$ cat src/rtl/cs_microsequencer.sv
// rtl/cs_microsequencer.sv - microaddress sequencer driving the CSAI jump/ack inputs
// Owns uPC, the return stack, the WAIT timeout counter and sticky fault flags.
module cs_microsequencer #(
  parameter int CSAI_LENGTH_ADDR = 11,
  parameter int STACK_DEPTH      = 4,
  parameter int COND_WIDTH       = 8,
  parameter int WAIT_TIMEOUT     = 16,
  parameter logic [CSAI_LENGTH_ADDR-1:0] RESET_VECTOR = 11'h000,
  parameter logic [CSAI_LENGTH_ADDR-1:0] TRAP_ADDR    = 11'h7F0,
  localparam int SEL_W = $clog2(COND_WIDTH),
  localparam int SP_W  = $clog2(STACK_DEPTH + 1)
) (
  input  logic                        CS_MSEQ_CLOCK_50,
  input  logic                        CS_MSEQ_RESET,
  input  logic [2:0]                  CS_MSEQ_OP,
  input  logic [CSAI_LENGTH_ADDR-1:0] CS_MSEQ_FIELD_ADDR,
  input  logic [SEL_W-1:0]            CS_MSEQ_COND_SEL,
  input  logic [COND_WIDTH-1:0]       CS_MSEQ_CONDITIONS,
  input  logic [CSAI_LENGTH_ADDR-1:0] CS_MSEQ_DISPATCH_ADDR,
  input  logic [CSAI_LENGTH_ADDR-1:0] CS_MSEQ_CSAI_ADDR,
  input  logic                        CS_MSEQ_STALL,
  output logic [CSAI_LENGTH_ADDR-1:0] CS_MSEQ_data_OutBUS,
  output logic [CSAI_LENGTH_ADDR-1:0] CS_MSEQ_JUMP_ADDR,
  output logic                        CS_MSEQ_ACK,
  output logic [SP_W-1:0]             CS_MSEQ_SP,
  output logic [2:0]                  CS_MSEQ_ERROR
);

  localparam int IDX_W = (STACK_DEPTH > 1) ? $clog2(STACK_DEPTH) : 1;
  localparam int CNT_W = $clog2(WAIT_TIMEOUT + 1);

  localparam logic [2:0] OP_NEXT = 3'd0;
  localparam logic [2:0] OP_JUMP = 3'd1;
  localparam logic [2:0] OP_BRT  = 3'd2;
  localparam logic [2:0] OP_BRF  = 3'd3;
  localparam logic [2:0] OP_CALL = 3'd4;
  localparam logic [2:0] OP_RET  = 3'd5;
  localparam logic [2:0] OP_WAIT = 3'd6;

  typedef enum logic [1:0] {S_INIT, S_RUN, S_WAIT} state_t;

  state_t                      state, state_n;
  logic [CSAI_LENGTH_ADDR-1:0] upc, jump;
  logic [CSAI_LENGTH_ADDR-1:0] stack_mem [STACK_DEPTH];
  logic [SP_W-1:0]             sp, sp_dec;
  logic [IDX_W-1:0]            push_idx, top_idx;
  logic [CNT_W-1:0]            cnt, cnt_n;
  logic [2:0]                  err, err_set;
  logic                        ack, push, pop, cond, full, empty, wait_expired;

  assign cond         = CS_MSEQ_CONDITIONS[CS_MSEQ_COND_SEL];
  assign sp_dec       = sp - SP_W'(1);
  assign push_idx     = sp[IDX_W-1:0];
  assign top_idx      = sp_dec[IDX_W-1:0];
  assign full         = (sp == SP_W'(STACK_DEPTH));
  assign empty        = (sp == '0);
  assign wait_expired = (cnt == CNT_W'(WAIT_TIMEOUT - 1));

  // jump defaults to the CSAI output so that a plain advance keeps CSAI == uPC+1
  always_comb begin
    state_n = state;
    cnt_n   = cnt;
    jump    = CS_MSEQ_CSAI_ADDR;
    ack     = 1'b0;
    push    = 1'b0;
    pop     = 1'b0;
    err_set = 3'b000;
    case (state)
      S_INIT: begin
        ack     = 1'b1;
        jump    = RESET_VECTOR;
        cnt_n   = '0;
        state_n = S_RUN;
      end
      S_RUN: begin
        if (!CS_MSEQ_STALL) begin
          ack = 1'b1;
          case (CS_MSEQ_OP)
            OP_NEXT: jump = CS_MSEQ_CSAI_ADDR;
            OP_JUMP: jump = CS_MSEQ_FIELD_ADDR;
            OP_BRT:  if (cond)  jump = CS_MSEQ_FIELD_ADDR;
            OP_BRF:  if (!cond) jump = CS_MSEQ_FIELD_ADDR;
            OP_CALL: begin
              if (full) begin
                jump       = TRAP_ADDR;
                err_set[0] = 1'b1;
              end else begin
                jump = CS_MSEQ_FIELD_ADDR;
                push = 1'b1;
              end
            end
            OP_RET: begin
              if (empty) begin
                jump       = TRAP_ADDR;
                err_set[1] = 1'b1;
              end else begin
                jump = stack_mem[top_idx];
                pop  = 1'b1;
              end
            end
            OP_WAIT: begin
              if (!cond) begin
                if (WAIT_TIMEOUT <= 1) begin
                  jump       = TRAP_ADDR;
                  err_set[2] = 1'b1;
                end else begin
                  ack     = 1'b0;
                  cnt_n   = CNT_W'(1);
                  state_n = S_WAIT;
                end
              end
            end
            default: jump = CS_MSEQ_DISPATCH_ADDR;
          endcase
        end
      end
      S_WAIT: begin
        if (!CS_MSEQ_STALL) begin
          if (cond) begin
            ack     = 1'b1;
            cnt_n   = '0;
            state_n = S_RUN;
          end else if (wait_expired) begin
            ack        = 1'b1;
            jump       = TRAP_ADDR;
            err_set[2] = 1'b1;
            cnt_n      = '0;
            state_n    = S_RUN;
          end else begin
            cnt_n = cnt + CNT_W'(1);
          end
        end
      end
      default: state_n = S_INIT;
    endcase
    if (!CS_MSEQ_RESET) ack = 1'b0;
  end

  always_ff @(posedge CS_MSEQ_CLOCK_50) begin
    if (!CS_MSEQ_RESET) state <= S_INIT;
    else                state <= state_n;
  end

  always_ff @(posedge CS_MSEQ_CLOCK_50) begin
    if (!CS_MSEQ_RESET) begin
      upc <= RESET_VECTOR;
      sp  <= '0;
      cnt <= '0;
      err <= 3'b000;
    end else begin
      cnt <= cnt_n;
      err <= err | err_set;
      if (ack)       upc <= jump;
      if (push)      sp  <= sp + SP_W'(1);
      else if (pop)  sp  <= sp_dec;
    end
  end

  // Popped entries are left in place; only slots below sp are meaningful.
  always_ff @(posedge CS_MSEQ_CLOCK_50) begin
    if (CS_MSEQ_RESET && push) stack_mem[push_idx] <= CS_MSEQ_CSAI_ADDR;
  end

  assign CS_MSEQ_data_OutBUS = upc;
  assign CS_MSEQ_JUMP_ADDR   = jump;
  assign CS_MSEQ_ACK         = ack;
  assign CS_MSEQ_SP          = sp;
  assign CS_MSEQ_ERROR       = err;

endmodule

$ cat config.mk
export PLATFORM = asap7
export DESIGN_NAME = cs_microsequencer
export DESIGN_NICKNAME = d
export VERILOG_FILES = /design/src/rtl/cs_microsequencer.sv
export SDC_FILE = /design/constraint.sdc
export NUM_CORES = 1
export LEC_CHECK = 0
export BUFFER_PORTS_ARGS = -buffer_cell BUFx2_ASAP7_75t_R
export CAP_MARGIN = 15
export CORE_MARGIN = 1.5
export CORE_UTILIZATION = 58
export CORNER = BC
export DETAILED_ROUTE_END_ITERATION = 10
export PLACE_DENSITY_LB_ADDON = 0.15
export SYNTH_ARGS = -nofsm -noshare
export SYNTH_HDL_FRONTEND = slang
export SYNTH_SLANG_ARGS = --single-unit
$ cat constraint.sdc
# times in ps, capacitances in fF
create_clock -name CS_MSEQ_CLOCK_50 -period 300 [get_ports CS_MSEQ_CLOCK_50]
set_input_delay 30 -clock CS_MSEQ_CLOCK_50 [delete_from_list [all_inputs] [get_ports CS_MSEQ_CLOCK_50]]
set_output_delay 30 -clock CS_MSEQ_CLOCK_50 [all_outputs]
set_load 1 [all_outputs]
==> results of run 1 <==
-- layout by cell type (no fill, tap or decap), drive strengths merged, types with 3 or more instances in the layout --
cell | synthesis | final
NAND2 | 66 | 66
OR4 | 10 | 10
OAI22 | 3 | 3
OA31 | 7 | 7
OR3 | 18 | 18
INV | 42 | 45
OA21 | 81 | 81
AND3 | 23 | 23
AOI21 | 9 | 9
AND2 | 27 | 27
OAI21 | 9 | 9
AO21 | 46 | 46
DFFHQN | 68 | 68
OA211 | 30 | 30
AO221 | 9 | 9
OR2 | 18 | 18
NOR2 | 10 | 10
BUF | 41 | 127
AO32 | 11 | 11
AOI211 | 7 | 7
-- cell type report --
cell class | count | share of cell area [%]
clock buffers | 12 | 2.468
clock inverters | 4 | 0.7724
inverters | 42 | 2.487
multi-input cells | 401 | 53.94
flip-flops and latches | 68 | 25.70
well taps | 78 | 2.939
repair buffers | 115 | 11.70
-- metrics by stage --
stage          total power [mW]  worst slack [ps]  std cells  TNS [ps]  utilization [%]
6_report                 0.9152             8.349        720         0            68.74
5_1_grt                  0.9348            -1.358        720    -1.991            68.74
4_1_cts                  0.9117             2.077        708         0            67.69
3_5_place_dp             0.5995             23.28        692         0            65.41
3_3_place_gp             0.5976             26.69        692         0            65.41
2_1_floorplan            0.5537             53.21        552         0                -
-- critical path, delay by kind of cell (launching register included) --
kind | cells | cell delay [ps]
buffers and inverters | 2 | 34
and+or+nand+nor | 2 | 47
DFF | 1 | 59
AOI/OAI and AO/OA | 3 | 69
-- cell families (layout without fill, tap and decap cells) --
kind of cell               count (synthesis)  in the layout
and+or+nand+nor                          177            177
DFF                                       68             68
xor gates and xnor gates                   1              1
AOI/OAI and AO/OA                        222            222
buffers and inverters                     83            173
adders and majority gates                  1              1
-- state kept, by name (all words and copies together) (netlist names) --
name and flops:
CS_MSEQ_data_OutBUS 11, CS_MSEQ_ERROR 3, CS_MSEQ_SP 3, state 2, cnt 5, stack_mem 44
-- path summary, 6_finish.rpt --
kind / from / endpoint / slack, ps / depth (start not counted)
min reg2reg: cnt[4] / cnt[4] / 41 / 2
max: CS_MSEQ_SP[0] / CS_MSEQ_JUMP_ADDR[6] / 8 / 7
max reg2reg: CS_MSEQ_SP[1] / stack_mem[2][2] / 45 / 9
min: CS_MSEQ_CSAI_ADDR[4] / stack_mem[1][4] / 3 / 2
-- power by group through the flow --
stage	clock network (mW)	registers (mW)	logic, mW
global placement	0	0.399	0.199
detailed placement	0	0.399	0.200
CTS	0.324	0.386	0.201
global route	0.333	0.387	0.215
floorplan	0	0.396	0.158
finish	0.323	0.386	0.207
-- layer usage --
metal	up-vias	track usage, %	routed length, microns
M1	2144	-	-
M2	2976	23.06	595
M3	431	18.74	736
M4	62	3.752	197
M5	0	2.900	58
M6	0	0	0
M7	-	0	0
-- timing repair --
action                                 4_1_cts  5_1_grt
pin swaps                                    0        6
gates resized for setup                      4       13
setup endpoints to repair                   11        8
setup buffers                                0        7
hold buffers                                 0        5
endpoints found under the hold margin        0       19
==> results.cfg, run 1 <==
[placement]
io_buffer_count = 78
placed_cell_area_sq_um = 73.64
gp_congestion = 0.5776
dp_hpwl_mm = 1.202

[floorplan]
chipWidth_microns = 13.73
die_area_sq_um = 188.6
die_h_microns = 13.73
fp.coreArea_sq_um = 112.6
rows = 39
io_pins = 79
initial_core_util_pct = 59.34

[sta]
worst_hold_slack_ps = 3.229
tightest_slew_ps = 76.83
setup-violations-final = 0
maxSlewViolCount = 0
finalCriticalPeriod_ps = 291.7
hold_viol = 0
rsz0062_at_grt = true
fmax_mhz = 3429
relSlewSlack_pct = 75.99
fin_crit_sh_pct = 97.22
finClkSkew_ps = 3.724

[logic_synthesis]
syn-num-nets = 602
yosys.area_share.xor_xnor_pct = 0.2401
synthTopCellsByArea = DFFHQNx1 30%, OA21x2 12%, NAND2x1 8.6%
netlist_area_sq_um = 66.81
synthMostInstantiatedCell = OA21x2
yosys.area_share.simple_pct = 23.75
synth_comb_area_leader = compound AO/OA/AOI/OAI gates
ys_seq_elements = 68
yosys-top-cells-count = 81 x OA21x2, 68 x DFFHQNx1, 66 x NAND2x1, 46 x AO21x1, 42 x INVx1
synth_area_leader_cell = DFFHQNx1
synth.avg_cell_area_sq_um = 0.1210
synthDistinctLibCells = 38
yosysTopAreaCellShare_pct = 29.68
synth_fa_ha_area_share_pct = 0.1964
ys_warn_count = 1
synth_compound_area_share_pct = 38.26
syn_inst = 552
ys_async_sr_fraction_pct = 0
synth_top_flop_cell = DFFHQNx1
synth_seq_area_share_pct = 29.68

[clock_network]
clk_pin_slew_ps = 19
clockBufferDepth = 2
cts_num_sinks = 68
htreeDepth = 3
cts_inserted_buffers = 9
clk_latency_ps = 49
cts_tree = done
root_buffer = BUFx4

[finish]
drive_gt1_share_pct = 49.07
multi_input_area_sq_um = 41.74
area_growth_pct = 15.84
finalNetCount = 687
final.fill_count = 646
seq_area_sq_um = 19.89
fin_area_sq_um = 77.39
diodes = 0

[detailed_routing]
routed_via_density = 7.796
via_count = 5613
drt_first_pass_iters = 4
drc = 0
route.final.wire_length_mm = 1.588
post_drt_wl_per_cell_microns = 2.206
antenna_left = 0
drt_iter0_drc = 122

[global_route]
grt_max_degree = 23
grt_pass1_vias = 4960
grt_usage_pct = 9.903
grt_first_pass_wirelength_mm = 2.480
overflow = 0

[setup_path]
start_kind = flip-flop
path_max_fanout = 16
critPathMaxStageDelay_ps = 59
crit_chain = INVx3 > OA211x2 > OA21x2 > OR4x1 > OR3x1 > AO21x1 > BUFx2
cp-end-kind = output pin
arrival_ps = 262
path_class = reg2out
cpMaxStageDelayCell = DFFHQNx2
cp.required_ps = 270

[min_path]
hold_class = in2reg

[power]
peakVddDrop_mv = 6.691
p_clk_share_pct = 35.3
switching_share_pct = 28.08
comb_power_share_pct = 22.6
p_sw_mw = 0.2570
powerDensity_mw_per_mm2 = 11830
power_frac_seq_pct = 42.2
intPower_mw = 0.6581
p_leak_nw = 54.63

[flow_run]
timing.max_cap.violations = 0

[run_status]
status = finished, final reports clean
Note: power is estimated with default switching activity, not from simulation.
==> run 2: changes to the inputs <==
RECOVER_POWER = 50   (was not set)
==> results.cfg, run 2 (synthesized netlist as in run 1, its figures left out) <==
[power]
peakVddDrop_mv = 6.979
power_mw = 0.9149
p_leak_nw = 54.57
powerDensity_mw_per_mm2 = 11830

[setup_path]
cp.required_ps = 270
cp_num_buf_inv = 3
start_kind = flip-flop
worstReg2RegEnd = stack_mem[2][2]
arrival_ps = 262
cpMostUsedCell = AO21x1
critPathMaxStageDelay_ps = 53
r2r_start = CS_MSEQ_SP[1]
cp-end-kind = output pin
crit_chain = INVx3 > AND5x1 > BUFx3 > AO21x1 > AO211x2 > AO21x1 > AO21x1 > AO21x1 > BUFx2
path_class = reg2out
reg2reg_slack_ps = 45
cpMaxStageDelayCell = DFFHQNx1
r2r_cells = 9
crit_family = compound AO/OA/AOI/OAI gates
path_max_fanout = 10

[detailed_routing]
drt_iter0_drc = 122
dr_wl_m3_microns = 733
drt_first_pass_iters = 4
via_count = 5599
routedLengthm2_microns = 598
wl_m4_microns = 197
antenna_left = 0
post_drt_wl_per_cell_microns = 2.206
drc = 0
routed_via_density = 7.776
route.final.wire_length_mm = 1.588
highest_layer = M5

[clock_network]
htreeDepth = 3
root_buffer = BUFx4
cts_inserted_buffers = 9
clockBufferDepth = 2
cts_num_sinks = 68
cts_tree = done
clk_latency_ps = 49
clk_pin_slew_ps = 20

[floorplan]
die_area_sq_um = 188.6
die_h_microns = 13.73
io_pins = 79
initial_core_util_pct = 59.34
fp.coreArea_sq_um = 112.6
rows = 39
chipWidth_microns = 13.73

[sta]
fmax_mhz = 3424
finClkSkew_ps = 3.746
rsz0062_at_grt = true
relSlewSlack_pct = 75.36
fin_crit_sh_pct = 97.36
finalCriticalPeriod_ps = 292.1
setup-violations-final = 0
tightest_slew_ps = 78.85
maxSlewViolCount = 0
hold_viol = 0

[placement]
dp_hpwl_mm = 1.202
gp_congestion = 0.5776
io_buffer_count = 78

[min_path]
whs_endpoint = stack_mem[1][4]
hold_start = CS_MSEQ_CSAI_ADDR[4]
holdPathStages = 2
hold_class = in2reg

[finish]
finalNetCount = 687
fin_util_pct = 68.71
layout_common_cells = 81 x OA21x2, 81 x BUFx2, 66 x NAND2x1, 65 x DFFHQNx1, 44 x AO21x1
diodes = 0
top_register = stack_mem
area_growth_pct = 15.80
drive_gt1_share_pct = 48.75
largest_reg_flops = 44

[flow_run]
timing.max_cap.violations = 0

[global_route]
grt_usage_pct = 9.903
grt_first_pass_wirelength_mm = 2.480
overflow = 0
grt_pass1_vias = 4960
grt_max_degree = 23

[run_status]
status = finished, final reports clean
-- run 2: worst max-delay path by stage --
stage | start | end | slack [ps] | cells after the start
floorplan | CS_MSEQ_COND_SEL[1] | CS_MSEQ_JUMP_ADDR[10] | 53 | 8
global placement | CS_MSEQ_COND_SEL[1] | CS_MSEQ_data_OutBUS[3] | 27 | 9
detailed placement | CS_MSEQ_SP[0] | CS_MSEQ_JUMP_ADDR[6] | 23 | 7
CTS | CS_MSEQ_SP[1] | CS_MSEQ_JUMP_ADDR[5] | 2 | 9
global route | cnt[0] | CS_MSEQ_JUMP_ADDR[9] | -1 | 8
finish | CS_MSEQ_SP[2] | CS_MSEQ_JUMP_ADDR[5] | 8 | 9
-- run 2: routing by layer --
metal	vias up	GRT usage, %
M2	2964	23.06
M5	0	2.900
M3	429	18.74
M7	-	0
M4	62	3.752
M1	2144	-
M6	0	0
-- run 2: metrics by stage --
stage                     hold WS (ps)  cell area [sq um]  cells  worst slack [ps]  TNS, ps
final                            3.233              77.36    720             7.929        0
after global routing             1.156              77.36    720            -1.358   -2.337
after detailed placement         40.72              73.64    692             23.28        0
after floorplan                  35.57              66.81    552             53.21        0
after global placement           40.88              73.64    692             26.69        0
after CTS                       0.3728              76.21    708             2.077        0
-- run 2: final cells by class --
cell class                 instances  area [sq um]
multi-input combinational        401         41.73
fill                             648         35.23
sequential                        68         19.87
timing repair buffer             115         9.054
tap                               78         2.274
inverter                          42         1.925
clock buffer                      12         1.910
clock inverter                     4        0.5978
-- run 2: repair_timing --
item	CTS	global route
hold buffers	0	5
setup buffers	0	7
pin swaps	0	6
endpoints found under the hold margin	0	19
resized for setup	4	13
endpoints found under the setup margin	11	8
-- run 2: report_power, final --
part	leakage [nW]	internal, mW	switching [mW]	total [mW]
Combinational	42.9	0.110	0.0959	0.206
Clock	1.99	0.178	0.145	0.323
Sequential	9.63	0.369	0.0163	0.386
==> run 3: changes to the inputs <==
REMOVE_ABC_BUFFERS = 1   (was not set)
==> results.cfg, run 3 (synthesized netlist as in run 1, its figures left out) <==
[run_status]
status = finished, final reports clean

[detailed_routing]
routed_via_density = 7.771
drt_iter0_drc = 145
via_count = 5556
wl_m4_microns = 209
routedLengthm2_microns = 622
drt_first_pass_iters = 4
post_drt_wl_per_cell_microns = 2.238
dr_wl_m3_microns = 735
highest_layer = M5
route.final.wire_length_mm = 1.600
drc = 0
antenna_left = 0

[sta]
fin_crit_sh_pct = 98.87
finalCriticalPeriod_ps = 296.6
maxSlewViolCount = 0
tns_ps = 0
setup-violations-final = 0
hold_viol = 0
relSlewSlack_pct = 74.54
worst_slack_ps = 3.403
fmax_mhz = 3372
tightest_slew_ps = 81.47
finClkSkew_ps = 3.307
worst_hold_slack_ps = 2.911

[clock_network]
htreeDepth = 3
cts_num_sinks = 68
clk_latency_ps = 48
cts_inserted_buffers = 9
clockBufferDepth = 2
root_buffer = BUFx4
cts_tree = done
clk_pin_slew_ps = 18

[floorplan]
fp.coreArea_sq_um = 112.6
initial_core_util_pct = 59.34
die_h_microns = 13.73
die_area_sq_um = 188.6
rows = 39
io_pins = 79
chipWidth_microns = 13.73

[setup_path]
r2r_start = CS_MSEQ_SP[1]
cp-end-kind = output pin
r2r_cells = 9
path_max_fanout = 36
reg2reg_slack_ps = 39
arrival_ps = 267
cp.required_ps = 270
start_kind = flip-flop
worstReg2RegEnd = stack_mem[1][6]
path_class = reg2out

[global_route]
grt_pass1_vias = 4898
grt_first_pass_wirelength_mm = 2.496
grt_max_degree = 37
overflow = 0
grt_usage_pct = 9.982

[placement]
dp_hpwl_mm = 1.185
gp_congestion = 0.5739
io_buffer_count = 78
dp_slack_ps = 22.54

[finish]
final_common_cell = BUFx2
drive_gt1_share_pct = 48.35
area_growth_pct = 15.10
largest_reg_flops = 44
seq_area_sq_um = 19.87
multi_input_area_sq_um = 41.95
final.fill_count = 609
diodes = 0
layout_common_cells = 86 x BUFx2, 81 x OA21x2, 66 x NAND2x1, 65 x DFFHQNx1, 46 x AO21x1
finalNetCount = 682
top_register = stack_mem

[power]
powerDensity_mw_per_mm2 = 12040
p_leak_nw = 54.07
power_mw = 0.9255
peakVddDrop_mv = 6.311

[flow_run]
timing.max_cap.violations = 0

[min_path]
holdPathStages = 2
hold_start = CS_MSEQ_CSAI_ADDR[7]
whs_endpoint = stack_mem[2][7]
hold_class = in2reg
[run 3: worst max path at each step]
stage / start / to / slack [ps]
finish: CS_MSEQ_SP[1] / CS_MSEQ_JUMP_ADDR[3] / 3
global route: CS_MSEQ_SP[1] / CS_MSEQ_JUMP_ADDR[3] / -0.3
CTS: CS_MSEQ_SP[1] / CS_MSEQ_JUMP_ADDR[7] / 2
detailed placement: CS_MSEQ_COND_SEL[1] / CS_MSEQ_data_OutBUS[0] / 23
global placement: CS_MSEQ_COND_SEL[1] / CS_MSEQ_data_OutBUS[3] / 25
floorplan: CS_MSEQ_SP[1] / CS_MSEQ_JUMP_ADDR[5] / -29
[run 3: worst max-delay path: stages (launching register included)]
cell	delay [ps]
DFFHQNx1	43
BUFx10	24
NAND2x1	12
OA211x2	31
AO21x1	19
OR3x1	23
AO32x1	27
OR2x2	17
BUFx2	13
[run 3: timing repair]
action	in CTS	in global routing
hold endpoints to repair	0	8
pin swaps	0	1
gates resized for setup	4	7
cloned	0	0
hold buffers	0	3
setup buffers	0	5
endpoints found under the setup margin	9	6
[run 3: through the flow]
step / instance area (sq um) / utilization [%] / cells
global placement: 73.56 / 65.33 / 691
finish: 76.89 / 68.30 / 715
detailed placement: 73.56 / 65.33 / 691
floorplan: 63.38 / - / 511
CTS: 76.01 / 67.51 / 707
global route: 76.89 / 68.30 / 715
[run 3: area by class of cell]
class | instances | share of cell area, %
inverters | 42 | 2.465
well taps | 78 | 2.958
flip-flops and latches | 68 | 25.84
clock inverters | 2 | 0.2844
repair buffers | 110 | 11.07
multi-input cells | 401 | 54.55
clock buffers | 14 | 2.825
[run 3: layer usage]
layer / track usage, % / up-vias
M1: - / 2134
M2: 24.81 / 2977
M3: 18.64 / 405
M4: 3.092 / 40
M5: 2.202 / 0
M6: 0 / 0
M7: 0 / -
[run 3: power by group]
group | internal [mW] | switching (mW)
clock | 0.196 | 0.139
combinational | 0.109 | 0.0962
sequential | 0.370 | 0.0156
total | 0.675 | 0.250
